==> src/rtl/mem_access_unit.sv <==
// MEM pipeline stage: bus request/ack handshake to the data-bus arbiter,
// byte-lane steering for stores, load extension, alignment and bus error flags.
module mem_access_unit #(
  parameter int ADDR_W     = 32,
  parameter int TIMEOUT    = 255,
  parameter bit BIG_ENDIAN = 1'b0
) (
  input  logic              clk,
  input  logic              rst,
  input  logic [4:0]        writeAddr_i,
  input  logic              writeEnable_i,
  input  logic [1:0]        writeHILO_i,
  input  logic [31:0]       HI_data_i,
  input  logic [31:0]       LO_data_i,
  input  logic [31:0]       storeData_i,
  input  logic [3:0]        ramOp_i,
  output logic [4:0]        writeAddr_o,
  output logic              writeEnable_o,
  output logic [1:0]        writeHILO_o,
  output logic [31:0]       HI_data_o,
  output logic [31:0]       LO_data_o,
  output logic              bus_req_o,
  output logic              bus_we_o,
  output logic [3:0]        bus_be_o,
  output logic [ADDR_W-1:0] bus_addr_o,
  output logic [31:0]       bus_wdata_o,
  input  logic              bus_ack_i,
  input  logic              bus_err_i,
  input  logic [31:0]       bus_rdata_i,
  output logic              excAddrErr_o,
  output logic              excBusErr_o,
  output logic              pauseRequest
);

  localparam logic [3:0] OP_LB = 4'd1, OP_LBU = 4'd2, OP_LH = 4'd3, OP_LHU = 4'd4,
                         OP_LW = 4'd5, OP_SB  = 4'd6, OP_SH = 4'd7, OP_SW  = 4'd8;

  // Timer only needs to reach TIMEOUT; a 1-bit stub when timeouts are disabled.
  localparam int TW = (TIMEOUT > 0) ? $clog2(TIMEOUT + 1) : 1;

  typedef enum logic [1:0] {S_IDLE, S_WAIT, S_DONE} state_t;

  state_t        state, state_n;
  logic [TW-1:0] timer;
  logic [31:0]   rdata_q;
  logic          err_q;
  logic [3:0]    op_q;
  logic [1:0]    lane_q;
  logic          half_q;

  logic          op_load, op_store, op_valid, misaligned, issue, timeout_hit;
  logic [1:0]    lane;
  logic          half_hi;
  logic [3:0]    be_d;
  logic [31:0]   wdata_d;
  logic [7:0]    ld_byte;
  logic [15:0]   ld_half;
  logic [31:0]   ld_ext;

  // Decode the incoming op: class, alignment, lane selection and store data steering.
  always_comb begin
    op_load  = (ramOp_i >= OP_LB) && (ramOp_i <= OP_LW);
    op_store = (ramOp_i >= OP_SB) && (ramOp_i <= OP_SW);
    op_valid = op_load || op_store;
    misaligned = 1'b0;
    be_d     = 4'h0;
    wdata_d  = 32'h0;
    // Big-endian mirrors lane k to 3-k, which for a 2-bit index is ~k.
    lane     = BIG_ENDIAN ? ~LO_data_i[1:0] : LO_data_i[1:0];
    half_hi  = BIG_ENDIAN ? ~LO_data_i[1] : LO_data_i[1];
    case (ramOp_i)
      OP_LB, OP_LBU: be_d = 4'b0001 << lane;
      OP_SB: begin
        be_d    = 4'b0001 << lane;
        wdata_d = {4{storeData_i[7:0]}};
      end
      OP_LH, OP_LHU: begin
        be_d       = half_hi ? 4'hC : 4'h3;
        misaligned = LO_data_i[0];
      end
      OP_SH: begin
        be_d       = half_hi ? 4'hC : 4'h3;
        wdata_d    = {2{storeData_i[15:0]}};
        misaligned = LO_data_i[0];
      end
      OP_LW: begin
        be_d       = 4'hF;
        misaligned = |LO_data_i[1:0];
      end
      OP_SW: begin
        be_d       = 4'hF;
        wdata_d    = storeData_i;
        misaligned = |LO_data_i[1:0];
      end
      default: ;
    endcase
  end

  // Extend the captured read data using the op and lane recorded at issue time.
  always_comb begin
    ld_byte = rdata_q[{lane_q, 3'b000} +: 8];
    ld_half = half_q ? rdata_q[31:16] : rdata_q[15:0];
    case (op_q)
      OP_LB:   ld_ext = {{24{ld_byte[7]}}, ld_byte};
      OP_LBU:  ld_ext = {24'h0, ld_byte};
      OP_LH:   ld_ext = {{16{ld_half[15]}}, ld_half};
      OP_LHU:  ld_ext = {16'h0, ld_half};
      default: ld_ext = rdata_q;
    endcase
  end

  assign timeout_hit = (TIMEOUT != 0) && (timer == TW'(TIMEOUT));

  // State register.
  always_ff @(posedge clk) begin
    if (rst) state <= S_IDLE;
    else     state <= state_n;
  end

  // Next state, stall request, exception flags and write-back pass-through.
  always_comb begin
    state_n       = state;
    issue         = 1'b0;
    pauseRequest  = 1'b0;
    excAddrErr_o  = 1'b0;
    excBusErr_o   = 1'b0;
    writeAddr_o   = writeAddr_i;
    writeEnable_o = writeEnable_i;
    writeHILO_o   = writeHILO_i;
    HI_data_o     = HI_data_i;
    LO_data_o     = LO_data_i;
    case (state)
      S_IDLE: begin
        if (op_valid && misaligned) begin
          excAddrErr_o  = 1'b1;
          writeEnable_o = 1'b0;
        end else if (op_valid) begin
          issue        = 1'b1;
          pauseRequest = 1'b1;
          state_n      = S_WAIT;
        end
      end
      S_WAIT: begin
        pauseRequest = 1'b1;
        if (bus_err_i || bus_ack_i || timeout_hit) state_n = S_DONE;
      end
      S_DONE: begin
        excBusErr_o = err_q;
        if (err_q)          writeEnable_o = 1'b0;
        else if (op_q >= OP_LB && op_q <= OP_LW) LO_data_o = ld_ext;
        state_n = S_IDLE;
      end
      default: state_n = S_IDLE;
    endcase
    if (rst) begin
      state_n       = S_IDLE;
      issue         = 1'b0;
      pauseRequest  = 1'b0;
      excAddrErr_o  = 1'b0;
      excBusErr_o   = 1'b0;
      writeAddr_o   = 5'h0;
      writeEnable_o = 1'b0;
      writeHILO_o   = 2'h0;
      HI_data_o     = 32'h0;
      LO_data_o     = 32'h0;
    end
  end

  // Bus request registers, wait timer and read-data capture.
  always_ff @(posedge clk) begin
    if (rst) begin
      bus_req_o   <= 1'b0;
      bus_we_o    <= 1'b0;
      bus_be_o    <= 4'h0;
      bus_addr_o  <= '0;
      bus_wdata_o <= 32'h0;
      timer       <= '0;
      rdata_q     <= 32'h0;
      err_q       <= 1'b0;
      op_q        <= 4'h0;
      lane_q      <= 2'h0;
      half_q      <= 1'b0;
    end else begin
      case (state)
        S_IDLE: begin
          if (issue) begin
            bus_req_o   <= 1'b1;
            bus_we_o    <= op_store;
            bus_be_o    <= be_d;
            bus_addr_o  <= {LO_data_i[ADDR_W-1:2], 2'b00};
            bus_wdata_o <= wdata_d;
            timer       <= '0;
            err_q       <= 1'b0;
            op_q        <= ramOp_i;
            lane_q      <= lane;
            half_q      <= half_hi;
          end
        end
        S_WAIT: begin
          // Error wins over a simultaneous ack; timeout only if neither arrived.
          if (bus_err_i) begin
            bus_req_o <= 1'b0;
            err_q     <= 1'b1;
          end else if (bus_ack_i) begin
            bus_req_o <= 1'b0;
            rdata_q   <= bus_rdata_i;
          end else if (timeout_hit) begin
            bus_req_o <= 1'b0;
            err_q     <= 1'b1;
          end else begin
            timer <= timer + 1'b1;
          end
        end
        default: ;
      endcase
    end
  end

endmodule

==> config.mk <==
export PLATFORM = asap7
export DESIGN_NAME = mem_access_unit
export DESIGN_NICKNAME = d
export VERILOG_FILES = /design/src/rtl/mem_access_unit.sv
export SDC_FILE = /design/constraint.sdc
export NUM_CORES = 1
export LEC_CHECK = 0
export BUFFER_PORTS_ARGS = -buffer_cell BUFx2_ASAP7_75t_R
export CELL_PAD_IN_SITES_DETAIL_PLACEMENT = 0
export CELL_PAD_IN_SITES_GLOBAL_PLACEMENT = 1
export CORE_MARGIN = 1.2
export CORE_UTILIZATION = 42
export CORNER = WC
export DETAILED_ROUTE_END_ITERATION = 8
export GPL_TIMING_DRIVEN = 0
export PLACE_DENSITY = 0.95
export SYNTH_ARGS = -nofsm -noshare
export SYNTH_HDL_FRONTEND = slang
export SYNTH_SLANG_ARGS = --single-unit
export TNS_END_PERCENT = 20
==> constraint.sdc <==
# times in ps, capacitances in fF
create_clock -name clk -period 1040 [get_ports clk]
set_input_delay 208 -clock clk [delete_from_list [all_inputs] [get_ports clk]]
set_output_delay 208 -clock clk [all_outputs]
set_load 2 [all_outputs]
==> results of run 1 <==
## cell type report
| cell class | count | area share, % |
|---|---|---|
| Multi-Input combinational cell | 496 | 39.28 |
| Clock inverter | 3 | 0.1970 |
| Sequential cell | 117 | 25.61 |
| Clock buffer | 29 | 5.221 |
| Tap cell | 114 | 2.495 |
| Inverter | 92 | 3.075 |
| Buffer | 151 | 8.515 |
| Tie cell | 2 | 0.06567 |
| Timing Repair Buffer | 284 | 15.54 |
## power by group through the flow
stage,clock (W),sequential (W),combinational (W)
3_3_place_gp,0,0.000123,0.0000719
4_1_cts,0.000160,0.000119,0.0000726
2_1_floorplan,0,0.000122,0.0000499
5_1_grt,0.000165,0.000120,0.0000759
3_5_place_dp,0,0.000123,0.0000724
6_report,0.000160,0.000119,0.0000724
## placed cells by master, fill, tap and decap left out, types with 5 or more instances in the layout
cell / netlist / routed
AOI21x1: 5 / 5
NOR2x1: 6 / 6
BUFx10: 0 / 20
DFFHQNx1: 117 / 117
AOI221x1: 6 / 6
BUFx2: 140 / 426
BUFx24: 0 / 6
OA21x2: 83 / 83
OA211x2: 52 / 52
AO32x1: 40 / 40
NAND2x1: 52 / 52
AO22x1: 8 / 8
OR4x1: 5 / 5
OAI21x1: 51 / 51
OAI22x1: 22 / 22
BUFx3: 7 / 7
AND2x2: 77 / 77
OR3x1: 10 / 10
INVx1: 90 / 90
AND3x1: 6 / 6
AO21x1: 53 / 53
## worst min path at each step
stage	from	end	slack [ps]	cells past startpoint
after CTS	bus_be_o[1]	bus_be_o[1]	78	1
final	bus_be_o[1]	bus_be_o[1]	78	1
after floorplan	bus_be_o[1]	bus_be_o[1]	75	1
after global routing	bus_be_o[1]	bus_be_o[1]	82	1
after global placement	bus_be_o[0]	bus_be_o[0]	78	1
after detailed placement	bus_be_o[1]	bus_be_o[1]	78	1
## worst max-delay path, stage by stage (launching register included)
cell	delay, ps
DFFHQNx1	101
INVx1	30
BUFx2	53
AO21x1	48
OR4x1	59
BUFx2	54
BUFx2	75
OAI21x1	22
OA21x2	36
BUFx2	33
## flip-flops by register name (all words and copies together), names as in the netlist, 2 cells and up
signal	count
bus_addr_o	30
lane_q	2
state	2
bus_be_o	4
timer	8
bus_wdata_o	32
rdata_q	32
op_q	4
## kinds of logic (layout without fill, tap and decap cells)
| family | after synthesis | count (layout) | synth area share, % |
|---|---|---|---|
| compound gates | 327 | 327 | 36.46 |
| xor+xnor | 1 | 1 | 0.1573 |
| buf+inv | 243 | 559 | 15.15 |
| flops | 117 | 117 | 33.47 |
| other cells | 1 | 2 | 0.04291 |
| simple gates | 168 | 168 | 14.72 |
## Yosys cell counts, drive strengths merged
library cell	n	area, µm²
INV	92	4.097
OR5	1	0.1166
AO21	53	4.636
AO31	2	0.4666
OR4	5	0.5103
AOI21	5	0.5832
DFFHQN	117	34.12
AND3	6	0.5249
OAI22	22	3.208
OA211	52	6.065
TIELO	1	0.04374
OAI21	51	5.949
AOI22	1	0.1458
AND2	77	6.736
AO32	40	4.666
NAND2	54	4.841
OR2	5	0.4666
AO22	8	1.050
AOI221	6	1.225
AOI211	4	0.6998
NOR2	6	0.5249
BUF	151	11.34
OR3	10	0.8748
AND4	4	0.4082
OA21	83	8.471
XNOR2	1	0.1604
## routing by layer
metal	share of wire (%)	global-route usage, %
M3	44	19.49
M4	17	6.580
M7	0	0
M2	35	22.32
M6	0	0
M5	3.9	2.808
## per-stage QoR
| step | hold WS, ps | std cells | utilization [%] | cell area, µm² | setup WS [ps] |
|---|---|---|---|---|---|
| global route | 82.27 | 1288 | 55.85 | 133.2 | 175.5 |
| finish | 78.21 | 1288 | 55.85 | 133.2 | 195.2 |
| detailed placement | 77.93 | 1256 | 52.83 | 126.0 | 258.3 |
| floorplan | 74.85 | 858 | - | 102.0 | 328.1 |
| global placement | 77.60 | 1256 | 52.83 | 126.0 | 258.2 |
| CTS | 77.97 | 1288 | 55.85 | 133.2 | 197.3 |
==> impl_metrics.toml, run 1 <==
[synth]
ys_ff_latch = 117
synth.distinct_cells = 33
ys_seq_area_share_pct = 33.47
yosys_warnings = 1
syn_inst = 857
synth.avg_cell_area_um2 = 0.1189
netlist_area_um2 = 101.9

[route]
drt_iter0_markers = 177
drc = 0
num_vias = 8816
viasPerCell = 6.845
post_drt_wl_per_cell_um = 2.210
route.m4.wl_um = 473
ant_nets = 0
wl_um = 2846
wl_m2_um = 993
wl_m3_um = 1266
dr.pass1.iters = 4

[sta]
worst_pin_slew_ps = 169.1
finalCriticalPeriod_ps = 844.8
final-setup-viol-count = 0
rsz0062_at_grt = "false"
slew_headroom_pct = 47.14
hold_violations = 0
fin_skew_ps = 7.875
fin_setup_tns_ps = 0
period_share_pct = 81.23
drv_slew = 0
clock.fmax_mhz = 1184

[outcome]
status = "completed"

[final_layout]
fillers = 1313
diodes = 0
drive_gt1_share_pct = 58.86
area_delta_synth_final_pct = 30.70
multi_input_area_um2 = 52.33
fin_nets = 1305
regArea_um2 = 34.12

[global_routing]
grt_first_pass_wirelength_um = 4247
grt_max_degree = 17
gr-usage-all-layers_pct = 10.39
overflow = 0
grt_pass1_vias = 8082

[floorplanning]
start_util_pct = 42.74
dieArea_um2 = 323.2
placementRows = 57
fp.dieH_um = 17.98
die_x_um = 17.98
core_region_area_um2 = 238.5
boundaryPins = 289

[worst_hold_path]
hold_path.class = "flop to flop"

[power_and_ir_drop]
p_int_w = 0.0002635
vdd_drop_max_uv = 1070
combPwrFrac_pct = 20.6
power.share.switching_pct = 24.50
cellLeakagePower_nw = 1960
netSwitchingPower_w = 0.00008611
clkPwrFrac_pct = 45.5
p_total_w = 0.0003515
powerDensity_mw_per_mm2 = 2639
seqPwrFrac_pct = 33.9

[clock_network]
holdBufCountCts = 0
clkTransAtPathRegs_ps = 22
insertion_delay_ps = 124
htreeDepth = 4
cts_setup_buffers = 0
tritoncts = "built"
clock-sinks = 117
cts_root_buf = "BUFx4"
cts_resized = 0
clk_path_buf_depth = 2
cts_buffers = 17

[worst_setup_path]
path_max_fanout = 10
cp-end-kind = "primary output"
crit_start = "lane_q[1]"
critPathArrivalTime_ps = 637
r2r_setup_slack_ps = 528
reg2regPathDepth = 7
cp-endpoint = "LO_data_o[24]"
r2r_start = "timer[1]"
worstPathRequired_ps = 832
r2r_end = "timer[6]"
path_class = "flop to primary output"
crit_path_start_kind = "flop"

[place]
io_buffers = 284
gp_congestion = 0.5562
place_hpwl_um = 2335

[run]
maxCapViolCount = 0
(Power assumes the default switching activity.)
==> run 2, diff against run 1 <==
CORE_UTILIZATION = 39   (was 42)
PLACE_DENSITY = 0.92   (was 0.95)
clock period = 840 ps   (was 1040 ps; I/O delays follow)
==> run 2 against run 1 <==
Against the previous run:
- first-iteration DRC count rose by 20%
- largest power group is now registers
- critical path depth unchanged
- clock skew is 0.92 ps higher
- utilization down 4.6 points
==> impl_metrics.toml, run 2 (synthesized netlist as in run 1, its figures left out) <==
[worst_setup_path]
path_class = "flop to primary output"
r2r_setup_slack_ps = 325
r2r_end = "timer[6]"
worstPathRequired_ps = 672
crit_start = "lane_q[1]"
cp-end-kind = "primary output"
path_max_fanout = 10
reg2regPathDepth = 7
crit_path_start_kind = "flop"
r2r_start = "timer[1]"
critPathArrivalTime_ps = 631
cp-endpoint = "LO_data_o[28]"

[route]
drt_iter0_markers = 212
ant_nets = 0
num_vias = 8873
dr.pass1.iters = 4
viasPerCell = 6.873
drc = 0
post_drt_wl_per_cell_um = 2.256
wl_um = 2912

[clock_network]
clkTransAtPathRegs_ps = 22
cts_root_buf = "BUFx4"
cts_buffers = 17
holdBufCountCts = 0
tritoncts = "built"
clk_path_buf_depth = 2
htreeDepth = 4
clock-sinks = 117
cts_resized = 0
insertion_delay_ps = 125
cts_setup_buffers = 0

[power_and_ir_drop]
vdd_drop_max_uv = 1888
p_total_w = 0.0003791
cellLeakagePower_nw = 1905
powerDensity_mw_per_mm2 = 2883

[floorplanning]
placementRows = 59
dieArea_um2 = 344.7
fp.dieH_um = 18.57
die_x_um = 18.57
start_util_pct = 39.76
boundaryPins = 289
core_region_area_um2 = 256.3

[sta]
fin_skew_ps = 8.791
rsz0062_at_grt = "false"
finalCriticalPeriod_ps = 799.0
final-setup-viol-count = 0
worst_pin_slew_ps = 164.6
slew_headroom_pct = 48.57
hold_violations = 0
clock.fmax_mhz = 1252
hold_slack_ps = 79.04
fin_setup_tns_ps = 0
drv_slew = 0
period_share_pct = 95.12

[final_layout]
fin_nets = 1305
fillers = 1392
reg_top3 = "bus_wdata_o x32, rdata_q x32, bus_addr_o x30"
fin_cells = 1291
area_delta_synth_final_pct = 28.98
diodes = 0
final_cell_area_um2 = 131.5
drive_gt1_share_pct = 58.82
layout_commonest_cell = "BUFx2"
layout_common_cells = "BUFx2 (424), DFFHQNx1 (117), INVx1 (90), OA21x2 (83), AND2x2 (77)"

[place]
io_buffers = 284
placed_cells = 1260
place_area_um2 = 126.1
place_hpwl_um = 2361
gp_congestion = 0.5702

[global_routing]
grt_first_pass_wirelength_um = 4330
gr-usage-all-layers_pct = 9.912
grt_max_degree = 17
grt_pass1_vias = 7986
overflow = 0

[run]
maxCapViolCount = 0

[worst_hold_path]
hold_path.class = "flop to flop"

[outcome]
status = "completed"
## run 2: changes by cell type in the layout (fill, tap and decap cells not counted), moves of 2 or more
cell	change
BUFx10	-2
INVx5	+6
BUFx2	-2
INVx3	+2
BUFx24	-6
## run 2: worst min path at each step
stage | start | endpoint | cells after the start
after floorplan | bus_be_o[1] | bus_be_o[1] | 1
after global placement | bus_be_o[3] | bus_be_o[3] | 1
after detailed placement | bus_be_o[3] | bus_be_o[3] | 1
after CTS | LO_data_i[20] | bus_addr_o[20] | 2
after global routing | LO_data_i[26] | bus_addr_o[26] | 2
final | bus_be_o[3] | bus_be_o[3] | 1
## run 2: report_power, final
group,switching [W],internal (W)
logic,0.0000431,0.0000444
clock network,0.0000624,0.0000800
registers,0.00000590,0.000141
total,0.000111,0.000266
## run 2: metrics by stage
stage                     worst slack, ps  util (%)
final                               40.96     51.29
after global placement              141.9     49.20
after floorplan                     208.1         -
after detailed placement            139.9     49.20
after global routing                18.31     51.29
after CTS                           40.25     51.29
## run 2: critical path, cell delays in order, from the launching register on
cell and delay (ps):
DFFHQNx1 99, INVx1 28, BUFx2 52, AO21x1 48
OR4x1 60, BUFx2 54, BUFx2 73, OAI21x1 22
OA21x2 36, BUFx2 32
## run 2: final cells by class
| class | count | area, µm² | share of cell area, % |
|---|---|---|---|
| timing repair buffer | 284 | 20.70 | 15.75 |
| tie | 2 | 0.08748 | 0.06654 |
| buffer | 151 | 11.34 | 8.628 |
| sequential | 117 | 34.12 | 25.95 |
| clock buffer | 19 | 3.776 | 2.872 |
| multi-input combinational | 496 | 52.33 | 39.80 |
| tap | 118 | 3.441 | 2.617 |
| inverter | 92 | 4.097 | 3.116 |
| clock inverter | 12 | 1.575 | 1.198 |
## run 2: layer usage
layer | routed length, µm | track usage [%] | up-vias
M1 | - | - | 3488
M2 | 1086 | 22.35 | 4581
M3 | 1231 | 17.70 | 696
M4 | 480 | 6.099 | 108
M5 | 114 | 2.816 | 0
M6 | 0 | 0 | 0
M7 | 0 | 0 | -
==> run 3, diff against run 2 <==
CTS_BUF_LIST = BUFx8_ASAP7_75t_R   (was default)
==> run 3 against run 2 <==
Against the previous run:
- die area is the same
- first-iteration DRC count fell by 11%
- critical path depth unchanged
- wire length hardly changed
- critical path type unchanged
- fmax increased by 4.3%
- cell area decreased by 0.52%
==> impl_metrics.toml, run 3 (synthesized netlist as in run 1, its figures left out) <==
[worst_setup_path]
path_cells = "INVx1 > BUFx2 > AO21x1 > OR4x1 > BUFx2 > BUFx2 > OAI21x1 > OA21x2 > BUFx2"
cp_top_family = "buffers and inverters"
crit_cells = 9
worstPathRequired_ps = 672
slowest_delay_ps = 99
critPathArrivalTime_ps = 598
path_class = "flop to primary output"
path_common_cell = "BUFx2"
path_max_fanout = 10
cp-end-kind = "primary output"
slowest_stage = "DFFHQNx1"
crit_path_start_kind = "flop"
reg2regPathDepth = 7
crit_buf_inv = 5

[power_and_ir_drop]
cellLeakagePower_nw = 1884
p_int_w = 0.0002462
seqPwrFrac_pct = 41.3
powerDensity_mw_per_mm2 = 2728
clkPwrFrac_pct = 33.7
netSwitchingPower_w = 0.0001086
power.share.switching_pct = 30.45
combPwrFrac_pct = 25.0
vdd_drop_max_uv = 1333
p_total_w = 0.0003568

[floorplanning]
die_x_um = 18.57
placementRows = 59
fp.dieH_um = 18.57
boundaryPins = 289
start_util_pct = 39.76
dieArea_um2 = 344.7
core_region_area_um2 = 256.3

[global_routing]
gr-usage-all-layers_pct = 9.913
top_usage_layer = "M2"
grt_first_pass_wirelength_um = 4322
grt_pass1_vias = 8000
overflow = 0
m2_usage_pct = 22.20
grtUsagem4_pct = 6.122
use_m3_pct = 17.73
grt_max_degree = 17

[worst_hold_path]
hold_depth = 1
hold_path.class = "flop to flop"

[place]
gp_congestion = 0.5702
place_hpwl_um = 2361
place_area_um2 = 126.1
placed_cells = 1260
dp_slack_ps = 139.9
io_buffers = 284

[run]
maxCapViolCount = 0

[sta]
drv_slew = 0
slew_headroom_pct = 48.49
finalCriticalPeriod_ps = 766.4
clock.fmax_mhz = 1305
hold_violations = 0
setup_ws_ps = 73.63
fin_setup_tns_ps = 0
worst_pin_slew_ps = 164.8
final-setup-viol-count = 0
fin_skew_ps = 5.702
rsz0062_at_grt = "false"
period_share_pct = 91.23

[outcome]
status = "completed"

[route]
drt_iter0_markers = 189
wl_um = 2913
drc = 0
num_vias = 8852
post_drt_wl_per_cell_um = 2.256
dr.pass1.iters = 4
ant_nets = 0
viasPerCell = 6.857

[clock_network]
htreeDepth = 4
holdBufCountCts = 0
cts_buffers = 17
tritoncts = "built"
cts_root_buf = "BUFx8"
clock-sinks = 117
cts_resized = 0
clkTransAtPathRegs_ps = 23
insertion_delay_ps = 91
cts_setup_buffers = 0
clk_path_buf_depth = 2

[final_layout]
diodes = 0
fin_cells = 1291
fin_nets = 1305
layout_commonest_cell = "BUFx2"
final_cell_area_um2 = 130.8
layout_common_cells = "BUFx2 (424), DFFHQNx1 (117), INVx1 (90), OA21x2 (83), AND2x2 (77)"
area_delta_synth_final_pct = 28.31
drive_gt1_share_pct = 58.82
fillers = 1401
reg_top3 = "bus_wdata_o x32, rdata_q x32, bus_addr_o x30"
run 3: cell type report:
| class | count | area, µm² | area share, % |
|---|---|---|---|
| Clock inverter | 14 | 1.691 | 1.293 |
| Multi-Input combinational cell | 496 | 52.33 | 40.01 |
| Tap cell | 118 | 3.441 | 2.631 |
| Buffer | 151 | 11.34 | 8.673 |
| Inverter | 92 | 4.097 | 3.133 |
| Clock buffer | 17 | 2.974 | 2.274 |
| Timing Repair Buffer | 284 | 20.70 | 15.83 |
| Tie cell | 2 | 0.08748 | 0.06689 |
| Sequential cell | 117 | 34.12 | 26.09 |
run 3: routing by layer:
metal	share of wire [%]	vias to the layer above	routed length [µm]
M7	0	-	0
M6	0	0	0
M5	3.9	0	114
M4	16	102	480
M3	42	686	1237
M2	37	4576	1080
M1	-	3488	-
run 3: power by group through the flow:
stage	logic [W]	registers [W]	clock network (W)
2_1_floorplan	0.0000615	0.000151	0
3_3_place_gp	0.0000886	0.000152	0
3_5_place_dp	0.0000891	0.000152	0
4_1_cts	0.0000893	0.000148	0.000121
5_1_grt	0.0000933	0.000148	0.000126
6_report	0.0000890	0.000147	0.000120
run 3: metrics by stage:
step / hold WS (ps) / util [%]
CTS: 79.90 / 51.02
finish: 79.09 / 51.02
detailed placement: 79.69 / 49.20
floorplan: 74.85 / -
global placement: 78.81 / 49.20
global route: 82.83 / 51.02
run 3: final timing paths:
path	start	end	slack (ps)
setup / recovery	lane_q[1]	LO_data_o[27]	74
hold / removal	bus_be_o[3]	bus_be_o[3]	79
setup reg to reg	timer[1]	timer[6]	327
hold reg to reg	bus_be_o[3]	bus_be_o[3]	79
run 3: worst reg2reg max path: cells and delay by family (launching register included):
family,cells,stage delay (ps)
flip-flops,1,107
AO/OA/AOI/OAI,2,114
buffers and inverters,2,44
AND/OR/NAND/NOR,3,230
